This design was run with a modified .lib file in place of the original IHP SG13G2 PDK's. Gate delays, capacitances and power were changed (see the excerpt below), so these are not the results of the original IHP SG13G2. The PDK's .lef, .gds and wire RC files are unchanged.

### src/rtl/h_cmd_queue.sv
// h_pkg: command payload types shared by the producer, this queue and engine h.
// h_cmd_queue: in-order FIFO in front of hash engine h that caps the number of
// issued-but-unanswered commands.
// Ports:
//   clk, arst_n               clock, asynchronous active-low reset
//   i_cmd_vld/opcode/k/v      producer command (push on i_cmd_vld && o_cmd_rdy)
//   o_cmd_rdy                 queue not full
//   o_cmd_vld_w/opcode/k/v_w  head command to h (pop on o_cmd_vld_w && i_cmd_rdy_w)
//   i_cmd_rdy_w               h accepts the command
//   i_rsp_vld                 h response pulse, retires one in-flight command
//   o_occupancy, o_outstanding, o_err  status; o_err is sticky until reset
package h_pkg;
  typedef logic [1:0]  opcode_t;
  typedef logic [7:0]  k_t;
  typedef logic [15:0] v_t;

  localparam opcode_t OP_NOP    = 2'd0;
  localparam opcode_t OP_INSERT = 2'd1;
  localparam opcode_t OP_LOOKUP = 2'd2;
  localparam opcode_t OP_DELETE = 2'd3;

  typedef struct packed {
    opcode_t opcode;
    k_t      k;
    v_t      v;
  } cmd_t;
endpackage

module h_cmd_queue #(
  parameter int unsigned DEPTH           = 4,
  parameter int unsigned MAX_OUTSTANDING = 2
) (
  input  logic                                   clk,
  input  logic                                   arst_n,
  input  logic                                   i_cmd_vld,
  input  h_pkg::opcode_t                         i_cmd_opcode,
  input  h_pkg::k_t                              i_cmd_k,
  input  h_pkg::v_t                              i_cmd_v,
  output logic                                   o_cmd_rdy,
  output logic                                   o_cmd_vld_w,
  output h_pkg::opcode_t                         o_cmd_opcode_w,
  output h_pkg::k_t                              o_cmd_k_w,
  output h_pkg::v_t                              o_cmd_v_w,
  input  logic                                   i_cmd_rdy_w,
  input  logic                                   i_rsp_vld,
  output logic [$clog2(DEPTH+1)-1:0]             o_occupancy,
  output logic [$clog2(MAX_OUTSTANDING+1)-1:0]   o_outstanding,
  output logic                                   o_err
);
  localparam int unsigned PTR_W = $clog2(DEPTH);
  localparam int unsigned OCC_W = $clog2(DEPTH + 1);
  localparam int unsigned OUT_W = $clog2(MAX_OUTSTANDING + 1);

  h_pkg::cmd_t      r_mem [DEPTH];
  logic [PTR_W-1:0] r_wptr;
  logic [PTR_W-1:0] r_rptr;
  logic [OCC_W-1:0] r_occ;
  logic [OUT_W-1:0] r_out;
  logic             r_err;

  logic             w_push;
  logic             w_pop;
  logic             w_empty;
  h_pkg::cmd_t      w_wr;
  h_pkg::cmd_t      w_head;

  // Handshake qualifiers come from registered counts only, never from h's ready.
  assign w_empty     = (r_occ == '0);
  assign o_cmd_rdy   = (r_occ != OCC_W'(DEPTH));
  assign o_cmd_vld_w = !w_empty && (r_out < OUT_W'(MAX_OUTSTANDING));
  assign w_push      = i_cmd_vld && o_cmd_rdy;
  assign w_pop       = o_cmd_vld_w && i_cmd_rdy_w;

  assign w_wr = '{opcode: i_cmd_opcode, k: i_cmd_k, v: i_cmd_v};

  // Head entry; forced to zero when empty so stale storage never leaks out.
  assign w_head         = w_empty ? '0 : r_mem[r_rptr];
  assign o_cmd_opcode_w = w_head.opcode;
  assign o_cmd_k_w      = w_head.k;
  assign o_cmd_v_w      = w_head.v;

  assign o_occupancy   = r_occ;
  assign o_outstanding = r_out;
  assign o_err         = r_err;

  // Storage needs no reset: it is only observable through a non-empty head.
  always_ff @(posedge clk) begin
    if (w_push) r_mem[r_wptr] <= w_wr;
  end

  // Pointers and occupancy; power-of-two depth makes the wrap implicit.
  always_ff @(posedge clk or negedge arst_n) begin
    if (!arst_n) begin
      r_wptr <= '0;
      r_rptr <= '0;
      r_occ  <= '0;
    end else begin
      if (w_push) r_wptr <= r_wptr + PTR_W'(1);
      if (w_pop)  r_rptr <= r_rptr + PTR_W'(1);
      case ({w_push, w_pop})
        2'b10:   r_occ <= r_occ + OCC_W'(1);
        2'b01:   r_occ <= r_occ - OCC_W'(1);
        default: r_occ <= r_occ;
      endcase
    end
  end

  // In-flight credits; a response with nothing in flight flags a sticky error.
  always_ff @(posedge clk or negedge arst_n) begin
    if (!arst_n) begin
      r_out <= '0;
      r_err <= 1'b0;
    end else begin
      if (w_pop && !i_rsp_vld) begin
        r_out <= r_out + OUT_W'(1);
      end else if (!w_pop && i_rsp_vld) begin
        if (r_out != '0) r_out <= r_out - OUT_W'(1);
        else             r_err <= 1'b1;
      end
    end
  end

  a_occ_bound: assert property (@(posedge clk) disable iff (!arst_n)
    r_occ <= OCC_W'(DEPTH));
  a_out_bound: assert property (@(posedge clk) disable iff (!arst_n)
    r_out <= OUT_W'(MAX_OUTSTANDING));

endmodule

### config.mk
export PLATFORM = ihp-sg13g2
export DESIGN_NAME = h_cmd_queue
export DESIGN_NICKNAME = d
export VERILOG_FILES = /design/src/rtl/h_cmd_queue.sv
export SDC_FILE = /design/constraint.sdc
export NUM_CORES = 1
export LEC_CHECK = 0
export ABC_AREA = 1
export BUFFER_PORTS_ARGS = -buffer_cell sg13g2_buf_4
export CORE_MARGIN = 30
export CORE_UTILIZATION = 53
export DETAILED_ROUTE_END_ITERATION = 7
export GPL_ROUTABILITY_DRIVEN = 0
export GPL_TIMING_DRIVEN = 0
export LIB_FILES = /design/modified/sg13g2_stdcell_typ_1p20V_25C.lib
export PLACE_DENSITY_LB_ADDON = 0.12
export SYNTH_ARGS = -nofsm -noshare
export SYNTH_HDL_FRONTEND = slang
export SYNTH_SLANG_ARGS = --single-unit
### constraint.sdc
create_clock -name clk -period 1.75 [get_ports clk]
set_clock_uncertainty 0.15 [all_clocks]
set_input_delay 0.35 -clock clk [delete_from_list [all_inputs] [get_ports clk]]
set_output_delay 0.35 -clock clk [all_outputs]
set_load 0.02 [all_outputs]
### ihp-sg13g2_excerpts/config.mk
# From ihp-sg13g2/config.mk (excerpt)
# A value set with ?= is a default, which the design's own settings replace.
export DONT_USE_CELLS += \
sg13g2_lgcp_1 \
sg13g2_sighold \
sg13g2_slgcp_1 \
sg13g2_dfrbp_2
export IO_PLACER_V ?= Metal2
export IO_PLACER_H ?= Metal3
export MIN_ROUTING_LAYER    ?= Metal2
export MAX_ROUTING_LAYER    ?= Metal5
### ihp-sg13g2_excerpts/tech.lef
# From ihp-sg13g2/lef/sg13g2_tech.lef (excerpt)
LAYER Metal2
  TYPE ROUTING ;
  DIRECTION VERTICAL ;
  PITCH 0.48 ;
  WIDTH 0.20 ;
END Metal2
LAYER Metal3
  TYPE ROUTING ;
  DIRECTION HORIZONTAL ;
  PITCH 0.42 ;
  WIDTH 0.20 ;
END Metal3
LAYER Metal4
  TYPE ROUTING ;
  DIRECTION VERTICAL ;
  PITCH 0.48 ;
  WIDTH 0.20 ;
END Metal4
LAYER Metal5
  TYPE ROUTING ;
  DIRECTION HORIZONTAL ;
  PITCH 0.42 ;
  WIDTH 0.20 ;
END Metal5
# From ihp-sg13g2/lef/sg13g2_stdcell.lef (excerpt)
SITE CoreSite
  CLASS CORE ;
  SIZE 0.48 BY 3.78 ;
END CoreSite
### ihp-sg13g2_excerpts/setRC.tcl
# From ihp-sg13g2/setRC.tcl (excerpt)
# kohm/um and pF/um, for estimates until the routed wires are extracted.
set_layer_rc -layer Metal2 -resistance 2.53519E-03 -capacitance 1.69121E-04
set_layer_rc -layer Metal3 -resistance 1.54329E-03 -capacitance 1.82832E-04
set_layer_rc -layer Metal4 -resistance 6.31424E-04 -capacitance 1.66454E-04
set_layer_rc -layer Metal5 -resistance 6.84051E-04 -capacitance 8.57431E-05
set_wire_rc -signal -resistance 2.07259E-03 -capacitance 1.73072E-04
set_wire_rc -clock -resistance 2.48603E-03 -capacitance 1.44812E-04
### ihp-sg13g2_excerpts/modified/cells.lib
/* modified .lib: these are not the original PDK's values */
/* An excerpt, not the whole library; the values are the modified ones that the flow read. Cells:
   for some kinds of gate, the type with the most instances after synthesis of the first run. Some
   cells of the worst setup path after layout of the first run are included. Delay tables are given
   for some arcs of that path, cut to the rows and columns near its slews and loads. The other
   tables are samples, cut to their first index points. Everything else is left out. */
/* /design/modified/sg13g2_stdcell_typ_1p20V_25C.lib (modified) */
library (sg13g2_stdcell_typ_1p20V_25C) {
  delay_model : table_lookup;
  capacitive_load_unit (1,pf);
  leakage_power_unit : "1pW";
  time_unit : "1ns";
  voltage_unit : "1V";
  nom_voltage : 1.2;
  power_lut_template (POWER_7x7ds1) {
    variable_1 : input_transition_time;
    variable_2 : total_output_net_capacitance;
  }
  lu_table_template (TIMING_DELAY_7x7ds1) {
    variable_1 : input_net_transition;
    variable_2 : total_output_net_capacitance;
  }
  power_lut_template (passive_POWER_7x1ds1) {
    variable_1 : input_transition_time;
  }
  cell (sg13g2_a21oi_1) {
    area : 9.072;
    cell_leakage_power : 105.319;
    pin (Y) {
      direction : "output";
      function : "!((A1*A2)+B1)";
      timing () {
        related_pin : "A1";
        timing_sense : negative_unate;
        timing_type : combinational;
        cell_fall (TIMING_DELAY_7x7ds1) {
          index_1 ("0.0966, 0.174");
          index_2 ("0.001, 0.0234, 0.039");
          values ( \
            "0.112557, 0.289111, 0.395061", \
            "0.142461, 0.349707, 0.461552" \
          );
        }
      }
      internal_power () {
        related_pin : "B1";
        rise_power (POWER_7x7ds1) {
          index_1 ("0.0186, 0.0966");
          index_2 ("0.001, 0.0234, 0.039");
          values ( \
            "0.00262369, 0.00314717, 0.00309888", \
            "0.00255414, 0.00285601, 0.0029122" \
          );
        }
      }
    }
    pin (A1) {
      direction : "input";
      capacitance : 0.00382768;
    }
    pin (A2) {
      direction : "input";
      capacitance : 0.00387285;
    }
    pin (B1) {
      direction : "input";
      capacitance : 0.00365543;
    }
  }
  cell (sg13g2_buf_2) {
    area : 9.072;
    pin (X) {
      direction : "output";
      function : "A";
      timing () {
        related_pin : "A";
        timing_sense : positive_unate;
        timing_type : combinational;
        cell_rise (TIMING_DELAY_7x7ds1) {
          index_1 ("0.0186, 0.0966, 0.174");
          index_2 ("0.001, 0.0468, 0.078");
          values ( \
            "0.0644785, 0.145132, 0.195462", \
            "0.107535, 0.189431, 0.239706", \
            "0.135393, 0.218993, 0.269345" \
          );
        }
      }
    }
    pin (A) {
      direction : "input";
      capacitance : 0.00259307;
    }
  }
  cell (sg13g2_buf_8) {
    area : 23.5872;
    cell_leakage_power : 401.76;
    pin (X) {
      direction : "output";
      function : "A";
    }
    pin (A) {
      direction : "input";
      capacitance : 0.00848012;
    }
  }
  cell (sg13g2_dfrbpq_1) {
    area : 48.9888;
    cell_leakage_power : 439.044;
    pin (Q) {
      direction : "output";
      function : "IQ";
      timing () {
        related_pin : "CLK";
        timing_sense : non_unate;
        timing_type : rising_edge;
        cell_rise (TIMING_DELAY_7x7ds1) {
          index_1 ("0.0186, 0.0966");
          index_2 ("0.001, 0.0234");
          values ( \
            "0.276672, 0.392154", \
            "0.343173, 0.459673" \
          );
        }
      }
    }
    pin (CLK) {
      direction : "input";
      capacitance : 0.00274198;
      internal_power () {
        rise_power (passive_POWER_7x1ds1) {
          index_1 ("0.0186, 0.0966");
          values ( \
            "0.0111573, 0.0107671" \
          );
        }
      }
    }
    pin (D) {
      direction : "input";
      capacitance : 0.00140542;
    }
    pin (RESET_B) {
      direction : "input";
      capacitance : 0.00503579;
    }
    ff (IQ,IQN) {
      clear : "RESET_B'";
      clocked_on : "CLK";
      next_state : "D";
    }
  }
  cell (sg13g2_inv_1) {
    area : 5.4432;
    cell_leakage_power : 36.5419;
    pin (Y) {
      direction : "output";
      function : "!(A)";
    }
    pin (A) {
      direction : "input";
      capacitance : 0.00295347;
    }
  }
  cell (sg13g2_inv_8) {
    area : 18.144;
    pin (Y) {
      direction : "output";
      function : "!(A)";
      timing () {
        related_pin : "A";
        timing_sense : negative_unate;
        timing_type : combinational;
        cell_fall (TIMING_DELAY_7x7ds1) {
          index_1 ("0.0186, 0.0966");
          index_2 ("0.001, 0.1872");
          values ( \
            "0.0176902, 0.080269", \
            "0.0345041, 0.130853" \
          );
        }
      }
    }
    pin (A) {
      direction : "input";
      capacitance : 0.0231242;
    }
  }
  cell (sg13g2_nand2_1) {
    area : 7.2576;
    cell_leakage_power : 46.31;
    pin (Y) {
      direction : "output";
      function : "!(A*B)";
      timing () {
        related_pin : "A";
        timing_sense : negative_unate;
        timing_type : combinational;
        cell_rise (TIMING_DELAY_7x7ds1) {
          index_1 ("0.0186, 0.0966");
          index_2 ("0.001, 0.0234, 0.039");
          values ( \
            "0.0381662, 0.145925, 0.218561", \
            "0.0734254, 0.217582, 0.292809" \
          );
        }
      }
    }
    pin (A) {
      direction : "input";
      capacitance : 0.00389601;
    }
    pin (B) {
      direction : "input";
      capacitance : 0.00402046;
    }
  }
  cell (sg13g2_nor2_1) {
    area : 7.2576;
    cell_leakage_power : 73.8019;
    pin (Y) {
      direction : "output";
      function : "!(A+B)";
      timing () {
        related_pin : "B";
        timing_sense : negative_unate;
        timing_type : combinational;
        cell_rise (TIMING_DELAY_7x7ds1) {
          index_1 ("0.0966, 0.174, 0.3294");
          index_2 ("0.001, 0.0234");
          values ( \
            "0.076397, 0.266176", \
            "0.0925832, 0.309748", \
            "0.114673, 0.386274" \
          );
        }
      }
      internal_power () {
        related_pin : "B";
        rise_power (POWER_7x7ds1) {
          index_1 ("0.0186, 0.0966, 0.174");
          index_2 ("0.001, 0.0234, 0.039");
          values ( \
            "0.00242614, 0.00287993, 0.00288265", \
            "0.00233554, 0.00260482, 0.0026434", \
            "0.0025029, 0.0025808, 0.00260147" \
          );
        }
      }
    }
    pin (A) {
      direction : "input";
      capacitance : 0.00294946;
    }
    pin (B) {
      direction : "input";
      capacitance : 0.00283149;
    }
  }
  cell (sg13g2_tiehi) {
    area : 7.2576;
    cell_leakage_power : 34.259;
    pin (L_HI) {
      direction : "output";
      function : "1";
    }
  }
  cell (sg13g2_xnor2_1) {
    area : 14.5152;
    cell_leakage_power : 155.814;
    pin (Y) {
      direction : "output";
      function : "!(A^B)";
      timing () {
        related_pin : "A";
        timing_sense : non_unate;
        timing_type : combinational;
        cell_rise (TIMING_DELAY_7x7ds1) {
          index_1 ("0.0186, 0.0966");
          index_2 ("0.001, 0.0234");
          values ( \
            "0.0935613, 0.320634", \
            "0.140933, 0.375963" \
          );
        }
      }
    }
    pin (A) {
      direction : "input";
      capacitance : 0.00590288;
    }
    pin (B) {
      direction : "input";
      capacitance : 0.00534273;
    }
  }
}
(results with the modified .lib)
======== Yosys cells after proc, flatten, opt, wreduce, memory -nomap -nowiden ========
Memories as Yosys holds them, arrays and structs flattened.
Cells that the tools add are included.
storage, ports and cells
  input bits .............................. 31
  memory bits (writable) .................. 104
  output and inout port bits .............. 34
  flip-flop bits (word level) ............. 10
  memories ................................ 1
memory list
  name   depth  bits a word  rd ports  clocked after Yosys merged registers in  wr ports  RTL line  text
  r_mem  4      26           1         0                                        1         54        h_pkg::cmd_t r_mem [DEPTH];
cells by class
  order comparisons ....................... 1
  $add $sub $neg .......................... 6
  muxes and demuxes ....................... 7
  equal/unequal tests ..................... 3
  reduce and logical (&&, ||, !) cells .... 15
  bitwise operators ....................... 2
operator list
  cell                   number
  $mux W26               1
  $reduce_bool A2 Y1     4
  $add A2 B1 Y2 const B  3
  $mux W2                3
  $pmux W3 S2            1
  $logic_and A1 B1 Y1    5
  $add A3 B1 Y3 const B  1
  $logic_not A1 Y1       3
  $logic_not A3 Y1       1
  $ne A3 B3 Y1 const B   1
  $reduce_and A3 Y1      1
  $sub A3 B1 Y3 const B  1
  $eq A2 B1 Y1 const B   1
  $eq A2 B2 Y1 const B   1
  $lt A2 B2 Y1 const B   1
  $mux W1                2
  $not A1 Y1             2
  $reduce_and A2 Y1      1
  $sub A2 B1 Y2 const B  1

======== Longest topological paths before layout ========
Gate-level depths: netlist of the first run.
  word-level depth ........................ 8
  mapped depth ............................ 13
  gate-level depth less buffers ........... 11

======== Worst setup path after synthesis of the first run ========
No wires, ideal clock.
  path kind ............................... register -> register
  from .................................... register r_occ[0] (netlist: o_occupancy[0])
  to ...................................... memory r_mem[0][10] (netlist name)
  buffers on the path ..................... 2
  cell stages (with the launch flop) ...... 14
  setup slack ............................. -82 ps
  arrival ................................. 1464 ps
  cells stage by stage .................... dfrbpq_1 nor2_2 inv_2 nor2_2 nor2_2 inv_4 nor2_2 inv_2 nor2_2 buf_8 inv_16 buf_16 nor2_2 nor2_2
between the ends
  longest elaborated chain between the ends .. 4
RTL lines
  element                        RTL line  text
  from (decl)                    57        logic [OCC_W-1:0] r_occ;
  from (signal assigned)         101       2'b10: r_occ <= r_occ + OCC_W'(1);
  from (signal assigned)         102       2'b01: r_occ <= r_occ - OCC_W'(1);
  from (signal assigned)         103       default: r_occ <= r_occ;
  $ne A3 B3 Y1                   69        assign o_cmd_rdy = (r_occ != OCC_W'(DEPTH));
  $logic_and A1 B1 Y1            71        assign w_push = i_cmd_vld && o_cmd_rdy;
  $mux W1                        88        if (w_push) r_mem[r_wptr] <= w_wr;
  $mux W1 (not written as such)  88
  to (decl)                      54
No other way between the ends.

======== Worst setup path in the final report of the first run ========
  from .................................... register r_rptr[1]
  to ...................................... output port o_cmd_v_w[13]
between the ends
  longest elaborated chain between the ends .. 2
RTL lines
  element                 RTL line  text
  from (decl)             56        logic [PTR_W-1:0] r_rptr;
  from (signal assigned)  99        if (w_pop) r_rptr <= r_rptr + PTR_W'(1);
  $mem_v2 Z4 W26          --
  $mux W26                77        assign w_head = w_empty ? '0 : r_mem[r_rptr];
  to (decl)               43        output h_pkg::v_t o_cmd_v_w,
No other way between the ends.

======== Cells and area after synthesis of the first run, for the excerpt's cell types ========
cells by type
  library cell      number  area (um^2)
  nor2_1            256     1857.9
  dfrbpq_1          114     5584.7
  a21oi_1           105     952.6
  inv_1             92      500.8
  buf_8             18      424.6
  buf_2             6       54.4
  xnor2_1           2       29.0
  nand2_1           1       7.3
  tiehi             1       7.3
  other types (11)  152     1749.1
  total             747     11167.6

======== Cell delays on the worst setup path of the routed design of the first run ========
With extracted wires. A load is pins plus wire; the timer also models wire resistance, so a delay can differ from the table's value at that load.
launch
  path kind ............................... register -> output
  launch clock arrival .................... 0.4309 ns
arc by arc
  library cell  arc       transitions   input wire delay (ns)  input slew (ns)  load capacitance (pF)  cell delay (ns)
  dfrbpq_1      CLK to Q  rise to rise  0.0000                 0.0299           0.0092                 0.3289
  buf_2         A to X    rise to rise  0.0002                 0.0836           0.0174                 0.1295
  buf_8         A to X    rise to rise  0.0002                 0.0544           0.0894                 0.1237
  inv_8         A to Y    rise to fall  0.0014                 0.0652           0.0856                 0.0636
  buf_4         A to X    fall to fall  0.0005                 0.0526           0.0320                 0.1152
  buf_8         A to X    fall to fall  0.0007                 0.0445           0.0835                 0.1184
  a21oi_1       B1 to Y   fall to rise  0.0040                 0.0541           0.0095                 0.1785
  a21oi_1       A1 to Y   rise to fall  0.0002                 0.1728           0.0082                 0.2087
  nor2_1        B to Y    fall to rise  0.0001                 0.1457           0.0051                 0.1244
  buf_4         A to X    rise to rise  0.0000                 0.1041           0.0233                 0.1539
end of the path
  arrival ................................. 1.9835 ns
  data required time ...................... 1.2500 ns
  setup slack ............................. -0.7335 ns

(results with the modified .lib)
==> impl_metrics.yaml, run 1 <==
clocking:
  path_clk_slew_ns: 0.03
  cts_sinks: 114
  clk_path_buf_depth: 3
  cts_buffers: 49
  htreeDepth: 5
  cts_tree: "done"
  root_buffer: "buf_8"
  clkLatencyLatePin_ns: 0.43
timing:
  hold_viol: 0
  drv_fanout: 1
  fin_ws_ns: -0.7335
  fmax_mhz: 402.7
  worst_pin_slew_ns: 0.3286
  rsz0062_at_grt: "true"
  slew_violations: 0
  setup_tns_ns: -57.15
  fin_crit_ns: 2.484
  setup_viol: 138
  finalCritPeriodShare: 1.419
  slew_headroom: 0.8689
route:
  drt_iter0_markers: 732
  drcViolationCount: 0
  vias_per_cell: 6.397
  post_drt_wl_per_cell_um: 36.65
  ant_nets: 0
  firstDrtPassIters: 5
  via_count: 7011
  wl_um: 40170
layout:
  area_growth_pct: 69.02
  layout_common_cells: "nor2_2 (204), nor2_1 (138), dfrbpq_1 (110)"
  drive_gt1_frac: 0.5292
  final-seq-area_sq_um: 5592
  filler_cell_count: 452
  mostFrequentLayoutCell: "nor2_2"
  antenna_cells: 0
  layout.nets: 1115
  multi_input_area_sq_um: 5340
grt:
  grt-ovfl-total: 0
  grt_pass1_wl_um: 45760
  grt_antenna_before_repair: 0
  grt_pass1_vias: 6159
  grt_max_degree: 17
  grt.total_usage: 0.09587
yosys:
  synthCells: 747
  syn_area_per_cell_sq_um: 14.95
  yosysSeqAreaShare: 0.5001
  ys_seq_elements: 114
  netlist_area_sq_um: 11170
  synth_warnings: 1
  ys_types: 20
setup_path:
  critical_path_arrival_ns: 1.98
  cp-end-kind: "output port"
  cp_max_fo: 8
  critPathKind: "reg -> out"
  rr_worst_depth: 17
  crit_path_start_kind: "flip-flop"
  required_ns: 1.25
pwr:
  power_leakage_nw: 271.3
  p_sw_frac: 0.3302
  p_clk_frac: 0.214
  p_switching_mw: 6.432
  p_int_mw: 13.05
  power.density_nw_per_um2: 1032
  irDropWorstVdd_v: 0.01002
  power_mw: 19.48
  p_seq_frac: 0.304
  p_comb_frac: 0.482
floorplan:
  num_tap_cells: 0
  core_sq_um: 20750
  die_area_sq_um: 42090
  boundaryPins: 65
  rows: 38
  dieHeight_um: 205.2
  die_x_um: 205.2
  initial_core_util: 0.5381
status:
  violations: "max-fanout violations, negative setup slack"
  status: "finished, violations left"
worst_hold_path:
  min_path_cells: 3
  min_path_type: "in -> reg"
place:
  dp_hpwl_um: 18080
  portBuffers: 64
run:
  drv_cap: 0
[worst max-delay path, stage by stage, from the launching register on]
cell      delay [ns]
dfrbpq_1        0.33
buf_2           0.13
buf_8           0.12
inv_8           0.06
buf_4           0.12
buf_8           0.12
a21oi_1         0.18
a21oi_1         0.21
nor2_1          0.12
buf_4           0.15
[path summary, 6_finish.rpt]
path / slack (ns) / start / to
min in group asynchronous: 0.47 / arst_n / o_outstanding[0]
min reg2reg: 0.39 / r_mem[0][13] / r_mem[0][13]
max in group asynchronous: 0.50 / arst_n / o_occupancy[0]
max reg2reg: -0.52 / o_occupancy[1] / r_mem[0][17]
min: 0.02 / i_cmd_v[15] / r_mem[2][15]
max: -0.73 / r_rptr[1] / o_cmd_v_w[13]
[synthesized netlist by cell type]
master,n,area share
nand2_1,1,0.00065
buf_4,1,0.0013
buf_16,4,0.016
inv_4,1,0.00097
tiehi,1,0.00065
buf_2,6,0.0049
nor3_1,32,0.026
nor2_1,256,0.17
nor4_2,1,0.0019
a21oi_1,105,0.085
nor3_2,4,0.0058
inv_1,92,0.045
dfrbpq_1,114,0.50
xnor2_1,2,0.0026
inv_16,2,0.0062
nor2_2,86,0.084
inv_2,4,0.0026
buf_1,13,0.0084
nor2b_1,4,0.0032
buf_8,18,0.038
[registers in the layout (all words and copies together) (netlist names)]
| register | count |
|---|---|
| r_mem | 104 |
| o_occupancy | 3 |
| o_outstanding | 2 |
| r_rptr | 2 |
| r_wptr | 2 |
| o_err | 1 |
[layer usage]
layer / track usage / vias to the layer above / routed length (um)
Metal1: - / 2972 / -
Metal2: 0.2521 / 3418 / 20470
Metal3: 0.1341 / 611 / 14750
Metal4: 0.01193 / 10 / 4889
Metal5: 0 / - / 55
[final cells by class]
type	instances	share of cell area
Sequential cell	114	0.2963
Multi-Input combinational cell	491	0.2829
Timing Repair Buffer	187	0.2087
Clock buffer	49	0.07969
Buffer	38	0.05373
Tie cell	104	0.03999
Inverter	99	0.03470
Clock inverter	14	0.004037
[through the flow]
stage	util	cells	cell area [sq um]	hold slack [ns]	setup WS, ns
2_1_floorplan	-	850	11920	0.3341	0.005776
3_3_place_gp	0.6191	914	12850	0.3463	-0.3692
3_5_place_dp	0.6331	954	13140	0.3553	-0.9426
4_1_cts	0.8068	1055	16740	0.008389	-0.6377
5_1_grt	0.9095	1096	18880	0.005317	-0.8518
6_report	0.9095	1096	18880	0.02283	-0.7335
[timing repair]
action | CTS | global route
endpoints found under the setup margin | 132 | 139
cloned | 0 | 0
resized for setup | 245 | 279
endpoints found under the hold margin | 0 | 6
setup buffers | 39 | 51
pin swaps | 29 | 84
hold buffers | 0 | 5
[cells by family after synthesis]
group                  count (synthesis)  share of synthesized area
XOR/XNOR                               2                   0.002600
other                                  1                  0.0006499
AND/OR/NAND/NOR                      384                     0.2879
AO/OA/AOI/OAI                        105                    0.08530
flip-flops                           114                     0.5001
buffers and inverters                141                     0.1235
[power by group through the flow]
stage	Sequential, mW	Combinational (mW)	Clock (mW)
3_5_place_dp	5.70	5.15	0
3_3_place_gp	5.66	4.87	0
2_1_floorplan	5.60	3.25	0
5_1_grt	5.97	9.80	4.27
6_report	5.91	9.39	4.17
4_1_cts	5.69	6.91	4.02
No activity file was read; power rests on OpenSTA's default activity.
==> inputs of run 2 (changes only) <==
--- a/config.mk
+++ b/config.mk
@@ -7,8 +7,10 @@
 export LEC_CHECK = 0
 export ABC_AREA = 1
 export BUFFER_PORTS_ARGS = -buffer_cell sg13g2_buf_4
+export CELL_PAD_IN_SITES_DETAIL_PLACEMENT = 2
+export CELL_PAD_IN_SITES_GLOBAL_PLACEMENT = 2
 export CORE_MARGIN = 30
-export CORE_UTILIZATION = 53
+export CORE_UTILIZATION = 35
 export DETAILED_ROUTE_END_ITERATION = 7
 export GPL_ROUTABILITY_DRIVEN = 0
 export GPL_TIMING_DRIVEN = 0
(results with the modified .lib)
==> run 2 against run 1 <==
Effect of this change:
- the flow still finishes with violations (max-fanout violations, negative setup slack)
- design area rose by 0.32%
- clock-buffer cell count did not move
- final cell count did not move
- fmax barely moved
- first-iteration DRC count fell by 51%
- critical path type unchanged
- core utilization fell by 31 points
- clock power barely moved
- via count fell by 9.7%
- total power rose by 0.61%
- combinational power rose by 1%
- critical endpoint is now o_cmd_k_w[6]
- worst hold slack got worse by 0.011 ns
- sequential share of layout area fell by 0.094 points
==> impl_metrics.yaml, run 2 (same netlist as run 1, synthesis figures left out) <==
status:
  status: "finished, violations left"
  violations: "max-fanout violations, negative setup slack"
setup_path:
  crit_path_start_kind: "flip-flop"
  cp_top_family: "buffers and inverters"
  r2r_slack_ns: -0.47
  cp_cell_sequence: "buf_2 -> buf_8 -> buf_1 -> buf_8 -> nor3_1 -> a21oi_1 -> nor2_1 -> buf_4"
  crit_top_cell: "buf_8"
  critical_path_arrival_ns: 1.99
  cp-end-kind: "output port"
  cp_max_fo: 8
  crit_slowest_cell: "dfrbpq_1"
  critPathMaxStageDelay_ns: 0.30
  crit_buf_inv: 5
  critPathKind: "reg -> out"
  required_ns: 1.25
clocking:
  cts_buffers: 49
  clk_path_buf_depth: 3
  root_buffer: "buf_8"
  cts_tree: "done"
  htreeDepth: 5
  path_clk_slew_ns: 0.03
  clkLatencyLatePin_ns: 0.44
  cts_sinks: 114
timing:
  drv_fanout: 1
  setup_viol: 138
  fmax_mhz: 402.3
  slew_headroom: 0.8757
  fin_crit_ns: 2.486
  worst_pin_slew_ns: 0.3117
  hold_viol: 0
  setup_tns_ns: -46.21
  slew_violations: 0
  finalCritPeriodShare: 1.421
  rsz0062_at_grt: "true"
  fin_ws_ns: -0.7360
pwr:
  power_leakage_nw: 626.4
  power_mw: 19.60
  power.density_nw_per_um2: 1035
  irDropWorstVdd_v: 0.01585
route:
  wl_um: 42740
  ant_nets: 0
  post_drt_wl_per_cell_um: 38.99
  vias_per_cell: 5.777
  drt_iter0_markers: 359
  via_count: 6332
  firstDrtPassIters: 4
  drcViolationCount: 0
layout:
  top_register: "r_mem"
  layout_common_cells: "nor2_2 (204), nor2_1 (138), dfrbpq_1 (110)"
  mostFrequentLayoutCell: "nor2_2"
  largest_register_ffs: 104
  antenna_cells: 0
  filler_cell_count: 1783
  final_cells: 1096
  final_area_sq_um: 18940
  drive_gt1_frac: 0.5356
  area_growth_pct: 69.55
  layout.nets: 1115
place:
  dp.cells: 954
  portBuffers: 64
  dp_hpwl_um: 22460
  postPlaceCellArea_sq_um: 13140
floorplan:
  initial_core_util: 0.3530
  die_area_sq_um: 56940
  core_sq_um: 31640
  boundaryPins: 65
  rows: 47
  dieHeight_um: 238.6
  die_x_um: 238.6
  num_tap_cells: 0
grt:
  grt_max_degree: 17
  grt-ovfl-total: 0
  grt_pass1_wl_um: 50980
  grt_antenna_before_repair: 0
  grt.total_usage: 0.07922
  grt_pass1_vias: 6343
worst_hold_path:
  min_path_type: "in -> reg"
run:
  drv_cap: 0
[run 2: final timing paths]
path	startpoint	endpoint	depth (start not counted)
min in group asynchronous	arst_n	r_wptr[0]	1
worst min register to register	o_err	o_err	2
worst max register to register	o_occupancy[0]	r_mem[1][12]	13
worst min-delay path	i_cmd_v[4]	r_mem[0][4]	3
worst max-delay path	r_rptr[1]	o_cmd_k_w[6]	8
max in group asynchronous	arst_n	o_occupancy[0]	2
[run 2: power breakdown]
part	switching [mW]	total (mW)	internal, mW
Clock	1.26	4.19	2.94
Sequential	0.634	5.89	5.26
Combinational	4.56	9.51	4.94
Total	6.45	19.6	13.1
[run 2: per-layer routing]
metal | global-route usage | wire [um]
Metal5 | 0 | 0
Metal3 | 0.1149 | 16190
Metal2 | 0.2111 | 24990
Metal4 | 0.001587 | 1552
[run 2: what timing repair did]
| action | CTS | global route |
|---|---|---|
| gates resized for setup | 254 | 270 |
| hold buffers | 0 | 0 |
| pin swaps | 48 | 84 |
| endpoints found under the hold margin | 0 | 0 |
| endpoints found under the setup margin | 137 | 139 |
| setup buffers | 31 | 56 |
[run 2: through the flow]
step           worst slack (ns)  utilization  hold slack [ns]
2_1_floorplan          0.005776            -           0.3341
3_3_place_gp            -0.4660       0.4061           0.3440
3_5_place_dp             -1.040       0.4153           0.3657
4_1_cts                 -0.6814       0.5284         0.004866
5_1_grt                 -0.8568       0.5985         -0.01388
6_report                -0.7360       0.5985          0.01169
[run 2: layout make-up]
type,count,area (sq um),area share
inverter,99,658.6,0.03478
clock inverter,14,76.20,0.004025
timing repair buffer,187,3935,0.2078
sequential,114,5592,0.2953
buffer,38,1069,0.05644
multi-input combinational,491,5345,0.2823
tie,104,754.8,0.03986
clock buffer,49,1504,0.07944
[run 2: worst register-to-register path: stages (launching register included)]
cell and delay, ns:
dfrbpq_2 0.37, nor2_2 0.10, inv_2 0.06, nor2_2 0.07, nor2_2 0.14, inv_4 0.07
nor3_2 0.27, buf_8 0.21, buf_8 0.10, buf_8 0.08, buf_16 0.08, buf_16 0.09
nor2_2 0.06, a21oi_2 0.14
==> inputs of run 3 (changes only) <==
==> constraint.sdc (replaced) <==
create_clock -name clk -period 2.25 [get_ports clk]
set_clock_uncertainty 0.15 [all_clocks]
set_input_delay 0.45 -clock clk [delete_from_list [all_inputs] [get_ports clk]]
set_output_delay 0.45 -clock clk [all_outputs]
set_load 0.01 [all_outputs]
(results with the modified .lib)
==> run 3 against run 2 <==
Effect of this change:
- the flow still finishes with violations (max-fanout violations, negative setup slack)
- sequential cell count did not move
- wire length shrank 28%
- largest cell class unchanged
- design area down 15%
==> impl_metrics.yaml, run 3 (same netlist as run 1, synthesis figures left out) <==
timing:
  slew_violations: 0
  setup_tns_ns: -3.894
  fin_ws_ns: -0.2064
  fmax_mhz: 407.1
  worst_pin_slew_ns: 0.2813
  finalCritPeriodShare: 1.092
  rsz0062_at_grt: "true"
  hold_viol: 0
  setup_viol: 26
  fin_crit_ns: 2.456
  hold_slack_ns: 0.1170
  slew_headroom: 0.8878
  drv_fanout: 1
setup_path:
  critical_path_arrival_ns: 1.86
  reg2reg_from: "o_occupancy[0]"
  r2r_slack_ns: 0.05
  critPathKind: "reg -> out"
  rr_worst_depth: 11
  crit_end: "o_cmd_v_w[0]"
  cp-end-kind: "output port"
  crit_path_start_kind: "flip-flop"
  required_ns: 1.65
  cp_max_fo: 8
  worstSetupStartpoint: "r_rptr[0]"
  r2r-end: "r_mem[1][6]"
clocking:
  path_clk_slew_ns: 0.03
  cts_sinks: 114
  cts_tree: "done"
  clkLatencyLatePin_ns: 0.43
  htreeDepth: 5
  clk_path_buf_depth: 3
  root_buffer: "buf_8"
  cts_buffers: 49
  ctsHoldBuffers: 0
grt:
  grt_antenna_before_repair: 0
  grt-ovfl-total: 0
  grt_max_degree: 17
  grt_pass1_wl_um: 45540
  grt_pass1_vias: 6140
  grt.total_usage: 0.07037
layout:
  final-seq-area_sq_um: 5590
  drive_gt1_frac: 0.3638
  filler_cell_count: 1989
  top_register: "r_mem"
  antenna_cells: 0
  area_growth_pct: 43.31
  final_cells: 1039
  mostFrequentLayoutCell: "nor2_1"
  largest_register_ffs: 104
  layout.nets: 1058
  multi_input_area_sq_um: 4648
  layout_common_cells: "nor2_1 (234), dfrbpq_1 (111), nor2_2 (108)"
floorplan:
  core_sq_um: 31640
  initial_core_util: 0.3530
  die_x_um: 238.6
  dieHeight_um: 238.6
  boundaryPins: 65
  num_tap_cells: 0
  rows: 47
  die_area_sq_um: 56940
place:
  portBuffers: 64
  dp_hpwl_um: 22190
  dp.cells: 954
status:
  violations: "max-fanout violations, negative setup slack"
  status: "finished, violations left"
pwr:
  power_leakage_nw: 680.2
  irDropWorstVdd_v: 0.009571
  power.density_nw_per_um2: 794.4
route:
  firstDrtPassIters: 4
  drt_iter0_markers: 201
  wl_um: 30810
  vias_per_cell: 5.214
  wl_metal4_um: 260
  drcViolationCount: 0
  via_count: 5417
  post_drt_wl_per_cell_um: 29.65
  wl_metal2_um: 17810
  ant_nets: 0
  dr_wl_metal3_um: 12740
run:
  drv_cap: 0
worst_hold_path:
  min_path_type: "in -> reg"
[run 3: cell count changes in the layout (fill, tap and decap cells not counted), moves of 5 or more]
| cell | change |
|---|---|
| nor2_1 | +96 |
| a21oi_1 | +56 |
| buf_8 | -15 |
| buf_1 | -11 |
| buf_4 | +6 |
| buf_2 | +5 |
| a21oi_2 | -56 |
| nor3_2 | -5 |
| nor2_2 | -96 |
| buf_16 | -42 |
| nor3_1 | +5 |
[run 3: per-layer routing]
metal | share of wire | track usage | vias to the layer above
Metal1 | - | - | 2854
Metal2 | 0.58 | 0.1805 | 2527
Metal3 | 0.41 | 0.1086 | 36
Metal4 | 0.0084 | 0.00007557 | 0
Metal5 | 0 | 0 | -
[run 3: what timing repair did]
| action | CTS | global route |
|---|---|---|
| gates resized for setup | 129 | 73 |
| endpoints found under the setup margin | 121 | 93 |
| pin swaps | 25 | 21 |
| setup buffers | 14 | 8 |
[run 3: cell type report]
| type | count | area share |
|---|---|---|
| flip-flops and latches | 114 | 0.3493 |
| multi-input cells | 491 | 0.2904 |
| repair buffers | 126 | 0.1185 |
| clock buffers | 49 | 0.09398 |
| plain buffers | 42 | 0.05634 |
| tie cells | 104 | 0.04716 |
| inverters | 99 | 0.03956 |
| clock inverters | 14 | 0.004761 |
[run 3: stage by stage]
step | power (mW) | setup slack (ns) | util | cell area [sq um]
after floorplan | 6.689 | 0.4892 | - | 11920
after global placement | 8.121 | -0.06088 | 0.4060 | 12840
after detailed placement | 8.444 | -0.6602 | 0.4152 | 13130
after CTS | 12.35 | -0.2746 | 0.4915 | 15550
after global routing | 13.37 | -0.3386 | 0.5059 | 16000
final | 12.71 | -0.2064 | 0.5059 | 16000
[run 3: critical path, cell delays in order (launching register included)]
cell,delay [ns]
dfrbpq_1,0.32
buf_8,0.11
buf_16,0.09
inv_8,0.03
buf_2,0.12
buf_8,0.13
a21oi_2,0.13
a21oi_2,0.19
nor2_2,0.14
buf_4,0.15
[run 3: worst min-delay path by stage]
stage	from	end	slack, ns	cells past startpoint
finish	i_cmd_k[6]	r_mem[0][22]	0.12	3
global route	i_cmd_k[7]	r_mem[0][23]	0.08	3
CTS	i_cmd_k[7]	r_mem[0][23]	0.1	3
detailed placement	r_mem[2][25]	r_mem[2][25]	0.36	2
global placement	o_err	o_err	0.34	2
floorplan	r_mem[0][0]	r_mem[0][0]	0.33	2
[run 3: report_power, final]
part / switching, mW / internal, mW
clock: 0.876 / 2.28
combinational: 2.55 / 2.57
sequential: 0.349 / 4.09
total: 3.77 / 8.94
